**src/rtl/ff_bank_pkg.sv**
```systemverilog
// Shared mode encoding for the ff_bank register bank and its per-bit cell.
package ff_pkg;

  localparam logic [1:0] MODE_D  = 2'b00;
  localparam logic [1:0] MODE_T  = 2'b01;
  localparam logic [1:0] MODE_JK = 2'b10;
  localparam logic [1:0] MODE_SR = 2'b11;

endpackage

```
**src/rtl/ff_bank_if.sv**
```systemverilog
// Control/data bundle between a controller (master) and the ff_bank register bank (slave).
interface ff_bank_if #(
  parameter int WIDTH = 8,
  parameter int CNT_W = 8
) ();

  logic             en;
  logic [1:0]       mode;
  logic [WIDTH-1:0] a;
  logic [WIDTH-1:0] b;
  logic             load;
  logic [WIDTH-1:0] load_data;
  logic             clr_err;
  logic [WIDTH-1:0] q;
  logic [WIDTH-1:0] q_n;
  logic [WIDTH-1:0] rise;
  logic [WIDTH-1:0] fall;
  logic             err_sr;
  logic [CNT_W-1:0] chg_cnt;

  modport master (
    output en, mode, a, b, load, load_data, clr_err,
    input  q, q_n, rise, fall, err_sr, chg_cnt
  );

  modport slave (
    input  en, mode, a, b, load, load_data, clr_err,
    output q, q_n, rise, fall, err_sr, chg_cnt
  );

endinterface

```
**src/rtl/ff_bank_cell.sv**
```systemverilog
// One-bit next-state logic for D/T/JK/SR modes; flags s=r=1 in SR mode as illegal.
module ff_cell
  import ff_pkg::*;
(
  input  logic [1:0] i_mode,
  input  logic       i_a,
  input  logic       i_b,
  input  logic       i_q,
  output logic       o_qNext,
  output logic       o_illegal
);

  always_comb begin
    o_qNext   = i_q;
    o_illegal = 1'b0;
    case (i_mode)
      MODE_D:  o_qNext = i_a;
      MODE_T:  o_qNext = i_q ^ i_a;
      MODE_JK: begin
        case ({i_a, i_b})
          2'b01:   o_qNext = 1'b0;
          2'b10:   o_qNext = 1'b1;
          2'b11:   o_qNext = ~i_q;
          default: o_qNext = i_q;
        endcase
      end
      MODE_SR: begin
        case ({i_a, i_b})
          2'b01:   o_qNext = 1'b0;
          2'b10:   o_qNext = 1'b1;
          2'b11:   o_illegal = 1'b1;
          default: o_qNext = i_q;
        endcase
      end
      default: o_qNext = i_q;
    endcase
  end

endmodule

```
**src/rtl/ff_bank.sv**
```systemverilog
// Configurable flip-flop bank: per-bit mode logic, parallel load, edge pulses,
// sticky illegal-SR flag and a saturating change counter.
module ff_bank
  import ff_pkg::*;
#(
  parameter int               WIDTH       = 8,
  parameter logic [WIDTH-1:0] RESET_VALUE = '0,
  parameter int               CNT_W       = 8
) (
  input  logic     clk,
  input  logic     rst_n,
  ff_bank_if.slave bus
);

  localparam logic [CNT_W-1:0] CNT_MAX = '1;
  localparam logic [CNT_W-1:0] CNT_ONE = CNT_W'(1);

  logic [WIDTH-1:0] r_q;
  logic [WIDTH-1:0] r_qPrev;
  logic [WIDTH-1:0] r_rise;
  logic [WIDTH-1:0] r_fall;
  logic             r_errSr;
  logic [CNT_W-1:0] r_chgCnt;

  logic [WIDTH-1:0] w_qMode;
  logic [WIDTH-1:0] w_illegal;
  logic [WIDTH-1:0] w_qNext;
  logic             w_setErr;

  for (genvar gi = 0; gi < WIDTH; gi++) begin : g_cell
    ff_cell u_cell (
      .i_mode    (bus.mode),
      .i_a       (bus.a[gi]),
      .i_b       (bus.b[gi]),
      .i_q       (r_q[gi]),
      .o_qNext   (w_qMode[gi]),
      .o_illegal (w_illegal[gi])
    );
  end

  always_comb begin
    w_qNext = r_q;
    if (bus.load)
      w_qNext = bus.load_data;
    else if (bus.en)
      w_qNext = w_qMode;
  end

  // A load cycle suppresses the illegal-SR check even when en is high.
  assign w_setErr = bus.en & ~bus.load & (|w_illegal);

  // r_qPrev lags q by one edge so rise/fall appear one cycle after q changes.
  always_ff @(posedge clk) begin
    if (!rst_n) begin
      r_q      <= RESET_VALUE;
      r_qPrev  <= RESET_VALUE;
      r_rise   <= '0;
      r_fall   <= '0;
      r_errSr  <= 1'b0;
      r_chgCnt <= '0;
    end else begin
      r_q     <= w_qNext;
      r_qPrev <= r_q;
      r_rise  <= r_q & ~r_qPrev;
      r_fall  <= ~r_q & r_qPrev;
      if ((w_qNext != r_q) && (r_chgCnt != CNT_MAX))
        r_chgCnt <= r_chgCnt + CNT_ONE;
      if (w_setErr)
        r_errSr <= 1'b1;
      else if (bus.clr_err)
        r_errSr <= 1'b0;
    end
  end

  assign bus.q       = r_q;
  assign bus.q_n     = ~r_q;
  assign bus.rise    = r_rise;
  assign bus.fall    = r_fall;
  assign bus.err_sr  = r_errSr;
  assign bus.chg_cnt = r_chgCnt;

endmodule

```
**src/flat_wrapper.sv**
```systemverilog
// flat-port wrapper written by rule: the top's interface ports become plain ports
module ff_bank_flat import ff_pkg::*;
#(
  parameter int               WIDTH       = 8,
  parameter logic [WIDTH-1:0] RESET_VALUE = '0,
  parameter int               CNT_W       = 8
)
  (clk, rst_n, bus_en, bus_mode, bus_a, bus_b, bus_load, bus_load_data, bus_clr_err, bus_q, bus_q_n, bus_rise, bus_fall, bus_err_sr, bus_chg_cnt);
  ff_bank_if #(.WIDTH(WIDTH), .CNT_W(CNT_W)) bus_i ();
  input  logic clk;
  input  logic rst_n;
  input wire logic [$bits(bus_i.en)-1:0] bus_en;
  input wire logic [$bits(bus_i.mode)-1:0] bus_mode;
  input wire logic [$bits(bus_i.a)-1:0] bus_a;
  input wire logic [$bits(bus_i.b)-1:0] bus_b;
  input wire logic [$bits(bus_i.load)-1:0] bus_load;
  input wire logic [$bits(bus_i.load_data)-1:0] bus_load_data;
  input wire logic [$bits(bus_i.clr_err)-1:0] bus_clr_err;
  output wire logic [$bits(bus_i.q)-1:0] bus_q;
  output wire logic [$bits(bus_i.q_n)-1:0] bus_q_n;
  output wire logic [$bits(bus_i.rise)-1:0] bus_rise;
  output wire logic [$bits(bus_i.fall)-1:0] bus_fall;
  output wire logic [$bits(bus_i.err_sr)-1:0] bus_err_sr;
  output wire logic [$bits(bus_i.chg_cnt)-1:0] bus_chg_cnt;
  assign bus_i.en = bus_en;
  assign bus_i.mode = bus_mode;
  assign bus_i.a = bus_a;
  assign bus_i.b = bus_b;
  assign bus_i.load = bus_load;
  assign bus_i.load_data = bus_load_data;
  assign bus_i.clr_err = bus_clr_err;
  assign bus_q = bus_i.q;
  assign bus_q_n = bus_i.q_n;
  assign bus_rise = bus_i.rise;
  assign bus_fall = bus_i.fall;
  assign bus_err_sr = bus_i.err_sr;
  assign bus_chg_cnt = bus_i.chg_cnt;
  ff_bank #(.WIDTH(WIDTH), .RESET_VALUE(RESET_VALUE), .CNT_W(CNT_W)) u_core (.clk(clk), .rst_n(rst_n), .bus(bus_i));
endmodule
```
**config.mk**
```make
export PLATFORM = ihp-sg13g2
export DESIGN_NAME = ff_bank_flat
export DESIGN_NICKNAME = d
export VERILOG_FILES = /design/src/rtl/ff_bank_pkg.sv /design/src/rtl/ff_bank_if.sv /design/src/rtl/ff_bank_cell.sv /design/src/rtl/ff_bank.sv /design/src/flat_wrapper.sv
export SDC_FILE = /design/constraint.sdc
export NUM_CORES = 1
export LEC_CHECK = 0
export BUFFER_PORTS_ARGS = -buffer_cell sg13g2_buf_2
export CORE_MARGIN = 22
export CORE_UTILIZATION = 55
export DETAILED_ROUTE_END_ITERATION = 10
export PLACE_DENSITY = 0.84
export SLEW_MARGIN = 5
export SYNTH_ARGS = -nofsm -noshare
export SYNTH_HDL_FRONTEND = slang
export SYNTH_SLANG_ARGS = --single-unit
export TNS_END_PERCENT = 100
```
**constraint.sdc**
```tcl
create_clock -name clk -period 1.7 [get_ports clk]
set_input_delay 0.255 -clock clk [delete_from_list [all_inputs] [get_ports clk]]
set_output_delay 0.255 -clock clk [all_outputs]
set_load 0.05 [all_outputs]
```
==> results by group, run 1 <==
Drt
  • Remaining antenna violation count: 0
  • Initial DRC Count: 163
  • DRC viols: 0
  • Wirelength, routed: 9.984 mm
  • Routed wire per std cell: 22.49 µm
  • DR vias: 2485
  • DRT Pass-1 Iters: 4
  • Via/cell ratio: 5.597

Floorplanning
  • Die H: 136.5 µm
  • Row Count: 24
  • Placeable Area: 8361 µm²
  • Die area: 18640 µm²
  • Initial Utilization: 56.34%
  • Io pins: 72
  • Chip width: 136.5 µm
  • Tap Count: 0

Power and ir drop
  • Sw frac: 21.78%
  • Cell Int Power: 1.691 mW
  • P_leak: 187.7 nW
  • VDD IR-drop max: 2.172 mV
  • P_sw: 0.4709 mW
  • Power Dens Cells: 372.0 nW/µm²
  • Combinational power share: 16.9%
  • Clock power frac: 19.5%
  • Register share of total power: 63.6%

Global route
  • GR Util All Layers: 7.454%
  • Largest net degree at the start of global routing: 9
  • Total grt overflow: 0
  • Vias in the first global route: 2408
  • First-pass GRT wire length: 15.13 mm
  • Initial antenna violation count: 0

Timing
  • F_max: 671.8 MHz
  • Final TNS setup: 0 ns
  • Tcrit/Tclk final: 87.56%
  • Final setup viols: 0
  • Tmin final: 1.488 ns
  • RSZ-0062 raised after global routing: no
  • Max-fanout violation count: 0
  • Worst-margin pin slew: 0.2642 ns
  • Fin. Hold Viols: 0
  • Hold_ws: 0.2242 ns
  • Rel. slew slack: 89.46%
  • Fin. max-slew vios: 0
  • Worst Skew: 0.004184 ns

Min path
  • Hold Path Class: in2reg
  • Hold Crit Start: bus_load_data[5]
  • WHS Path Cells: 3

CTS
  • Number of gates resized after CTS: 0
  • Hold_buf cts: 0
  • CTS tree: built
  • Clk buf depth: 2
  • Num CTS Buffers: 9
  • Clock sinks: 41
  • Postcts setup bufs: 0
  • Clk Latency, worst-skew pair: 0.23 ns
  • Root Driver: buf_4
  • H-tree depth: 3
  • CTS clk-pin slew, worst paths: 0.04 ns

Final layout
  • Filler Cell Count: 436
  • Most frequent cells in the layout: 74 x buf_2, 41 x dfrbpq_1, 41 x tiehi
  • Final core area utilization: 69.53%
  • Nets: 470
  • Share of post-route cells with drive strength above 1: 22.30%
  • Synth-to-layout area growth: 23.42%
  • Commonest non-fill, non-tap cell in the layout: buf_2
  • Diodes inserted: 0
  • Post-route design area: 5813 µm²

Critical path
  • Worst Path Arrival: 1.60 ns
  • CP Launch Type: flop
  • Worst r2r path cells: 7
  • CP Data Required Time: 1.81 ns
  • Worst setup path start: u_core.bus.q[6]$_SDFF_PN0_
  • R2R Path Start: u_core.bus.q[6]$_SDFF_PN0_
  • Crit path max fanout: 6
  • WS Path Type: reg2reg
  • Setup slack of the most critical reg-to-reg path: 0.21 ns
  • Crit. End Element: flop

Synth
  • Gate Count Post-Synth: 308
  • Seq cells post-synth: 41
  • Syn_area_per_cell: 15.29 µm²
  • Synth warn: 1
  • Post-synthesis sequential area ratio: 42.65%
  • Mapped cell area: 4710 µm²
  • Number of distinct library cells after synthesis: 36

Placement
  • Placed Area: 5645 µm²
  • Port bufs: 71
  • Post-DP HPWL: 8.223 mm
  • GP Congestion: 0.5227

Run
  • Max_cap viols: 0

Outcome
  • Status: complete, no violations
## stage by stage
step | total power, mW | worst slack (ns) | cells
after global placement | 1.745 | 0.09828 | 428
after detailed placement | 1.754 | 0.04303 | 428
after global routing | 2.247 | 0.06200 | 444
after floorplan | 1.638 | 0.2207 | 348
after CTS | 2.176 | 0.2012 | 444
final | 2.162 | 0.2115 | 444
## final timing paths
kind	endpoint
setup / recovery	u_core.bus.chg_cnt[1]$_SDFFE_PN0P_
hold / removal	u_core.bus.q[5]$_SDFF_PN0_
setup reg to reg	u_core.bus.chg_cnt[1]$_SDFFE_PN0P_
hold reg to reg	u_core.bus.rise[5]$_SDFF_PN0_
## worst max-delay path, cell delays in order, from the launching register on
cell      delay [ns]
dfrbpq_1        0.23
xor2_1          0.12
nor4_1          0.21
and4_1          0.20
a21o_1          0.08
a22oi_1         0.16
o21ai_1         0.18
mux2_1          0.19
## area by class of cell
cell class | instances | area, µm² | share of cell area (%)
Sequential cell | 41 | 2009 | 34.55
Clock buffer | 9 | 130.6 | 2.247
Tie cell | 41 | 297.6 | 5.119
Clock inverter | 7 | 38.10 | 0.6554
Multi-Input combinational cell | 228 | 2313 | 39.79
Inverter | 14 | 79.83 | 1.373
Timing Repair Buffer | 104 | 945.3 | 16.26
## flip-flops by register name, summed over array words and instances (netlist names)
register            count
u_core.bus.err_sr       1
u_core.r_qPrev          8
u_core.bus.chg_cnt      8
u_core.bus.q            8
u_core.bus.rise         8
u_core.bus.fall         8
## per-layer routing
metal	wire, µm	global-route usage (%)	up-vias
Metal1	-	-	1341
Metal2	5374	19.54	1070
Metal3	4200	11.31	74
Metal4	409	0	0
Metal5	0	0	-
## cell families after synthesis
family          after synthesis  share of synthesized area (%)
flops                        41                          42.65
simple gates                137                          27.35
compound gates               76                          16.60
other cells                   1                         0.1541
xor+xnor                      8                          2.465
buf+inv                      38                          8.090
mux                           7                          2.697
## synth_stat cells (all sizes together)
library cell  number  area, µm²
xnor2              4      58.06
and3              11      139.7
nand4              3      32.66
or3                1      14.52
xor2               4      58.06
nand3b             5      63.50
nor2b              2      21.77
nand2             18      137.9
nand3             21      190.5
a21oi             23      208.7
nor4               2      32.66
and4               3      43.55
or2                7      68.95
a22oi              8      86.79
tiehi              1      7.258
a221oi            11      159.7
nor2              25      181.4
a21o               5      63.50
dfrbpq            41       2009
and2              23      210.5
nor3              10      90.72
buf               24      301.2
mux2               7      127.0
o21ai             29      263.1
inv               14      79.83
nand2b             6      59.88
## power by group through the flow
stage	combinational, mW	sequential [mW]	clock (mW)
6_report	0.364	1.38	0.423
5_1_grt	0.395	1.38	0.474
4_1_cts	0.363	1.38	0.438
3_5_place_dp	0.362	1.39	0
3_3_place_gp	0.355	1.39	0
2_1_floorplan	0.219	1.42	0
(Power assumes the default switching activity.)
==> run 2, diff against run 1 <==
CAP_MARGIN = 0   (was unset)
clock period = 1.4 ns   (was 1.7 ns; I/O delays follow)
==> run 2 against run 1 <==
  * The run now ends with negative setup slack unresolved
  * Clock-buffer cell count stayed put
  * Hold slack worse by 0.071 ns
  * Sequential power rose by 21%
  * Flip-flop and latch count unchanged
  * Die area did not move
  * Largest cell class unchanged
  * Largest power group unchanged
==> results by group, run 2 (same netlist as run 1, synthesis figures left out) <==
CTS
  • CTS clk-pin slew, worst paths: 0.04 ns (about the same)
  • Clock sinks: 41 (unchanged)
  • Hold_buf cts: 0 (unchanged)
  • CTS tree: built
  • H-tree depth: 3 (unchanged)
  • Num CTS Buffers: 9 (unchanged)
  • Clk Latency, worst-skew pair: 0.22 ns (about the same)
  • Clk buf depth: 2 (unchanged)
  • Root Driver: buf_4

Final layout
  • Final core area utilization: 75.22% (+5.7 points)
  • Nets: 530 (+13%)
  • Diodes inserted: 0 (unchanged)
  • Most frequent cells in the layout: 82 x buf_2, 78 x buf_1, 41 x tiehi
  • Filler Cell Count: 396 (-9.2%)
  • Commonest non-fill, non-tap cell in the layout: buf_2
  • FF/Latch Area: 2019 µm² (+0.54%)
  • Synth-to-layout area growth: 33.51%
  • Share of post-route cells with drive strength above 1: 23.02% (+0.72 points)
  • Post-route design area: 6289 µm² (+8.2%)
  • Multi-input gate area: 2326 µm² (+0.55%)

Power and ir drop
  • Register share of total power: 61.8% (-1.8 points)
  • Clock power frac: 19.3% (-0.2 points)
  • P_sw: 0.6047 mW (+28%)
  • Sw frac: 22.44% (+0.66 points)
  • Cell Int Power: 2.090 mW (+24%)
  • Combinational power share: 18.9% (+2.0 points)
  • VDD IR-drop max: 2.669 mV (+23%)
  • Power Dens Cells: 428.5 nW/µm² (+15%)
  • Power Total: 2.695 mW (+25%)
  • P_leak: 165.1 nW (-12%)

Timing
  • Setup ws final: -0.01568 ns (-0.2272 ns)
  • Final setup viols: 2 (+2)
  • Worst Skew: 0.004337 ns (+0.0001535 ns)
  • Hold_ws: 0.1536 ns (-0.07061 ns)
  • Worst-margin pin slew: 0.1880 ns (-0.07620 ns)
  • Fin. max-slew vios: 0 (unchanged)
  • Final TNS setup: -0.01828 ns (-0.01828 ns)
  • Rel. slew slack: 92.50% (+3.0 points)
  • Fin. Hold Viols: 0 (unchanged)
  • F_max: 706.4 MHz (+5.1%)
  • Tcrit/Tclk final: 101.1% (+14 points)
  • Max-fanout violation count: 0 (unchanged)
  • RSZ-0062 raised after global routing: yes
  • Tmin final: 1.416 ns (-0.07278 ns)

Floorplanning
  • Chip width: 136.5 µm (unchanged)
  • Placeable Area: 8361 µm² (unchanged)
  • Row Count: 24 (unchanged)
  • Die H: 136.5 µm (unchanged)
  • Io pins: 72 (unchanged)
  • Die area: 18640 µm² (unchanged)
  • Tap Count: 0 (unchanged)
  • Initial Utilization: 56.34% (unchanged)

Min path
  • Hold Path Class: in2reg

Drt
  • Routed wire per std cell: 22.27 µm (-0.95%)
  • DRC viols: 0 (unchanged)
  • Initial DRC Count: 222 (+36%)
  • Remaining antenna violation count: 0 (unchanged)
  • DR vias: 2757 (+11%)
  • Wirelength, routed: 11.23 mm (+12%)
  • Via/cell ratio: 5.470 (-2.3%)
  • DRT Pass-1 Iters: 4 (unchanged)

Global route
  • First-pass GRT wire length: 16.91 mm (+12%)
  • Largest net degree at the start of global routing: 9 (unchanged)
  • GR Util All Layers: 8.330% (+0.88 points)
  • Vias in the first global route: 2654 (+10%)
  • Total grt overflow: 0 (unchanged)
  • Initial antenna violation count: 0 (unchanged)

Critical path
  • CP max-delay cell: mux2_1
  • CP Data Required Time: 1.51 ns (-0.30 ns)
  • WS Path Type: reg2reg
  • CP top delay family: simple AND/OR/NAND/NOR gates
  • CP bufs+invs: 1 (+1)
  • Crit. End Element: flop
  • Most used cell, CP: and2_1
  • CP Launch Type: flop
  • Crit path max fanout: 6 (unchanged)
  • Worst Path Arrival: 1.52 ns (-0.08 ns)
  • Cell-by-cell trace of the critical path: and4_1 > and2_1 > and2_1 > and2_2 > a221oi_1 > buf_2 > o21ai_1 > mux2_1
  • Crit-path max cell delay: 0.20 ns (-0.03 ns)

Placement
  • Post-DP HPWL: 9.118 mm (+11%)
  • Port bufs: 71 (unchanged)
  • GP Congestion: 0.5277 (+0.96%)
  • Placed Area: 6049 µm² (+7.2%)

Outcome
  • Status: finished, violations left
  • Failing checks: negative setup slack

Run
  • Max_cap viols: 0 (unchanged)
[run 2: cell types whose count changed in the layout (fill, tap and decap cells not counted), moves of 6 or more]
cell / previous run / this run
dfrbpq_2: 0 / 6
buf_1: 26 / 78
buf_2: 74 / 82
dfrbpq_1: 41 / 35
[run 2: worst paths after layout]
check / startpoint / end / slack (ns) / depth (start not counted)
hold / removal: rst_n / u_core.bus.q[2]$_SDFF_PN0_ / 0.15 / 2
setup reg to reg: u_core.bus.chg_cnt[3]$_SDFFE_PN0P_ / u_core.bus.chg_cnt[1]$_SDFFE_PN0P_ / -0.02 / 8
setup / recovery: u_core.bus.chg_cnt[3]$_SDFFE_PN0P_ / u_core.bus.chg_cnt[1]$_SDFFE_PN0P_ / -0.02 / 8
hold reg to reg: u_core.r_qPrev[6]$_SDFF_PN0_ / u_core.bus.rise[6]$_SDFF_PN0_ / 0.26 / 1
[run 2: area by class of cell]
cell class,instances,share of cell area (%)
sequential,41,32.11
tie,41,4.732
inverter,14,1.298
clock inverter,7,0.6059
multi-input combinational,228,36.99
clock buffer,9,2.077
timing repair buffer,164,22.19
[run 2: through the flow]
stage / setup WS (ns) / instances
floorplan: 0.007141 / 348
detailed placement: -0.2450 / 482
global placement: -0.1676 / 482
CTS: 0.005024 / 500
global route: -0.06638 / 504
finish: -0.01568 / 504
[run 2: power groups by stage]
stage	Combinational (mW)	Clock [mW]	Sequential [mW]
after global placement	0.473	0	1.68
final	0.509	0.520	1.67
after floorplan	0.266	0	1.73
after CTS	0.497	0.538	1.66
after global routing	0.549	0.578	1.67
after detailed placement	0.489	0	1.68
[run 2: layer usage]
layer	vias up	track usage (%)	routed length [µm]
Metal1	1459	-	-
Metal2	1198	22.93	6101
Metal3	100	11.61	4425
Metal4	0	0.2866	699
Metal5	-	0	0
[run 2: timing repair]
| action | in CTS | in global routing |
|---|---|---|
| setup buffers | 2 | 4 |
| endpoints found under the setup margin | 6 | 6 |
| hold endpoints to repair | 0 | 0 |
| pin swaps | 6 | 5 |
| resized for setup | 2 | 3 |
==> run 3, diff against run 2 <==
--- a/config.mk
+++ b/config.mk
@@ -8,4 +8,5 @@
 export BUFFER_PORTS_ARGS = -buffer_cell sg13g2_buf_2
 export CAP_MARGIN = 0
+export CORE_ASPECT_RATIO = 0.6
 export CORE_MARGIN = 22
 export CORE_UTILIZATION = 55
==> constraint.sdc (replaced) <==
create_clock -name clk -period 1.4 [get_ports clk]
set_input_delay 0.28 -clock clk [delete_from_list [all_inputs] [get_ports clk]]
set_output_delay 0.28 -clock clk [all_outputs]
set_load 0.05 [all_outputs]
==> run 3 against run 2 <==
  * Largest cell class unchanged
  * Register-to-register slack better by 0.02 ns
  * Design area is 2.3% higher
  * Sequential share of layout area is 0.73 points lower
  * Global-route usage hardly changed
  * Highest routed layer is now Metal5
  * Hold slack better by 0.093 ns
  * Combinational power is 4.3% higher
  * Flip-flop and latch count stayed put
  * The run now ends clean
==> results by group, run 3 (same netlist as run 1, synthesis figures left out) <==
Critical path
  • Crit path max fanout: 6 (unchanged)
  • Cell-by-cell trace of the critical path: and4_1 > and2_1 > and2_1 > and2_2 > a221oi_1 > buf_4 > o21ai_1 > mux2_1
  • CP Data Required Time: 1.52 ns (about the same)
  • Crit. End Element: flop
  • CP bufs+invs: 1 (unchanged)
  • Setup slack of the most critical reg-to-reg path: 0.005 ns (+0.02 ns)
  • CP max-delay cell: dfrbpq_2
  • Worst Path Arrival: 1.52 ns (about the same)
  • Worst R2R End: u_core.bus.chg_cnt[1]$_SDFFE_PN0P_
  • Most used cell, CP: and2_1
  • Crit-path max cell delay: 0.21 ns (about the same)
  • Worst r2r path cells: 8 (unchanged)
  • R2R Path Start: u_core.bus.chg_cnt[0]$_SDFFE_PN0P_
  • WS Path Type: reg2reg
  • CP top delay family: simple AND/OR/NAND/NOR gates
  • CP Launch Type: flop

Timing
  • RSZ-0062 raised after global routing: yes
  • Tcrit/Tclk final: 99.65% (-1.5 points)
  • Worst-margin pin slew: 0.1924 ns (+0.004389 ns)
  • Max-fanout violation count: 0 (unchanged)
  • Rel. slew slack: 92.33% (-0.18 points)
  • Fin. max-slew vios: 0 (unchanged)
  • Final setup viols: 0 (-2)
  • Final TNS setup: 0 ns (+0.01828 ns)
  • Tmin final: 1.395 ns (-0.02054 ns)
  • F_max: 716.8 MHz (+1.5%)
  • Worst Skew: 0.008409 ns (+0.004072 ns)
  • Fin. Hold Viols: 0 (unchanged)

CTS
  • Clk buf depth: 2 (unchanged)
  • Clock sinks: 41 (unchanged)
  • Num CTS Buffers: 9 (unchanged)
  • CTS clk-pin slew, worst paths: 0.05 ns (about the same)
  • Clk Latency, worst-skew pair: 0.23 ns (about the same)
  • CTS tree: built
  • Root Driver: buf_4
  • H-tree depth: 3 (unchanged)

Power and ir drop
  • Cell Int Power: 2.105 mW (+0.72%)
  • Sw frac: 22.74% (+0.31 points)
  • Register share of total power: 61.1% (-0.7 points)
  • Combinational power share: 19.5% (+0.6 points)
  • P_leak: 143.1 nW (-13%)
  • Clock power frac: 19.4% (about the same)
  • P_sw: 0.6197 mW (+2.5%)
  • VDD IR-drop max: 5.855 mV (+120%)
  • Power Dens Cells: 423.4 nW/µm² (-1.2%)

Global route
  • Total grt overflow: 0 (unchanged)
  • Vias in the first global route: 2860 (+7.8%)
  • GR Util All Layers: 8.316% (-0.014 points)
  • Largest net degree at the start of global routing: 9 (unchanged)
  • First-pass GRT wire length: 18.08 mm (+6.9%)
  • Initial antenna violation count: 0 (unchanged)

Drt
  • DR WL Metal4: 702 µm (+0.43%)
  • DR WL Metal3: 5.233 mm (+18%)
  • Routed wire per std cell: 22.67 µm (+1.8%)
  • Wirelength, routed: 11.61 mm (+3.4%)
  • Remaining antenna violation count: 0 (unchanged)
  • DRC viols: 0 (unchanged)
  • DRT Pass-1 Iters: 4 (unchanged)
  • DR vias: 2858 (+3.7%)
  • Initial DRC Count: 221 (-0.45%)
  • Routed length on Metal2: 5.657 mm (-7.3%)
  • Via/cell ratio: 5.582 (+2.0%)

Final layout
  • Share of post-route cells with drive strength above 1: 24.80% (+1.8 points)
  • Diodes inserted: 0 (unchanged)
  • Nets: 538 (+1.5%)
  • Synth-to-layout area growth: 36.63%
  • Post-route design area: 6436 µm² (+2.3%)
  • Most frequent cells in the layout: 83 x buf_2, 80 x buf_1, 41 x tiehi
  • Commonest non-fill, non-tap cell in the layout: buf_2
  • Non-filler instance count after layout: 512 (+1.6%)

Min path
  • Hold EP: u_core.bus.err_sr$_SDFFE_PN0P_
  • Hold Path Class: in2reg
  • Hold Crit Start: bus_clr_err
  • WHS Path Cells: 3 (+1)

Floorplanning
  • Io pins: 72 (unchanged)
  • Chip width: 163.5 µm (+20%)
  • Row Count: 18 (-25%)
  • Initial Utilization: 58.15% (+1.8 points)
  • Die H: 115.7 µm (-15%)
  • Tap Count: 0 (unchanged)
  • Die area: 18910 µm² (+1.4%)
  • Placeable Area: 8099 µm² (-3.1%)

Placement
  • Port bufs: 71 (unchanged)
  • GP Congestion: 0.5415 (+2.6%)
  • Placed Area: 6165 µm² (+1.9%)
  • Post-placement cell count: 493 (+2.3%)
  • Post-DP HPWL: 9.500 mm (+4.2%)

Outcome
  • Status: complete, no violations

Run
  • Max_cap viols: 0 (unchanged)
run 3: power groups by stage:
| stage | Clock [mW] | Combinational, mW | Sequential (mW) |
|---|---|---|---|
| 2_1_floorplan | 0 | 0.266 | 1.73 |
| 3_3_place_gp | 0 | 0.489 | 1.68 |
| 3_5_place_dp | 0 | 0.506 | 1.68 |
| 4_1_cts | 0.544 | 0.512 | 1.66 |
| 5_1_grt | 0.586 | 0.578 | 1.67 |
| 6_report | 0.528 | 0.531 | 1.67 |
run 3: worst reg2reg max path, stage by stage, from the launching register on:
cell and delay, ns:
dfrbpq_2 0.21, and4_1 0.21, and2_1 0.12, and2_1 0.11, and2_2 0.13, a221oi_1 0.09, buf_4 0.11, o21ai_1 0.13
mux2_1 0.18
run 3: area by class of cell:
type	count	area [µm²]
flip-flops and latches	41	2019
inverters	14	83.46
fillers	370	1664
multi-input cells	228	2348
clock inverters	7	38.10
repair buffers	172	1519
clock buffers	9	130.6
tie cells	41	297.6
run 3: how the worst max path moves through the flow:
stage / from / to / depth (start not counted) / slack (ns)
after floorplan: bus_mode[0] / u_core.bus.chg_cnt[0]$_SDFFE_PN0P_ / 9 / -0.003
after global placement: bus_mode[1] / u_core.bus.chg_cnt[1]$_SDFFE_PN0P_ / 10 / -0.16
after detailed placement: bus_mode[1] / u_core.bus.chg_cnt[1]$_SDFFE_PN0P_ / 10 / -0.23
after CTS: u_core.bus.chg_cnt[3]$_SDFFE_PN0P_ / u_core.bus.chg_cnt[1]$_SDFFE_PN0P_ / 8 / 0.0008
after global routing: u_core.bus.q[5]$_SDFF_PN0_ / u_core.bus.chg_cnt[1]$_SDFFE_PN0P_ / 9 / -0.11
final: u_core.bus.chg_cnt[0]$_SDFFE_PN0P_ / u_core.bus.chg_cnt[1]$_SDFFE_PN0P_ / 8 / 0.005
run 3: metal layers:
metal,part of all wire [%],GRT usage [%],up-vias
Metal2,49,19.84,1243
Metal1,-,-,1479
Metal3,45,13.66,134
Metal4,6.0,0.4482,2
Metal5,0.10,0,-
run 3: repair_timing:
| action | CTS | global route |
|---|---|---|
| resized for setup | 2 | 15 |
| pin swaps | 1 | 12 |
| endpoints found under the setup margin | 8 | 8 |
| hold buffers | 0 | 0 |
| setup buffers | 1 | 3 |
run 3: per-stage QoR:
stage	worst slack, ns	util [%]	power [mW]	hold slack (ns)
final	0.004864	79.46	2.725	0.2465
after global routing	-0.1059	79.46	2.831	0.2403
after CTS	0.0008025	78.49	2.719	0.2407
after detailed placement	-0.2265	76.12	2.190	0.2391
after global placement	-0.1607	76.12	2.171	0.2365
after floorplan	-0.002871	-	1.993	0.2336
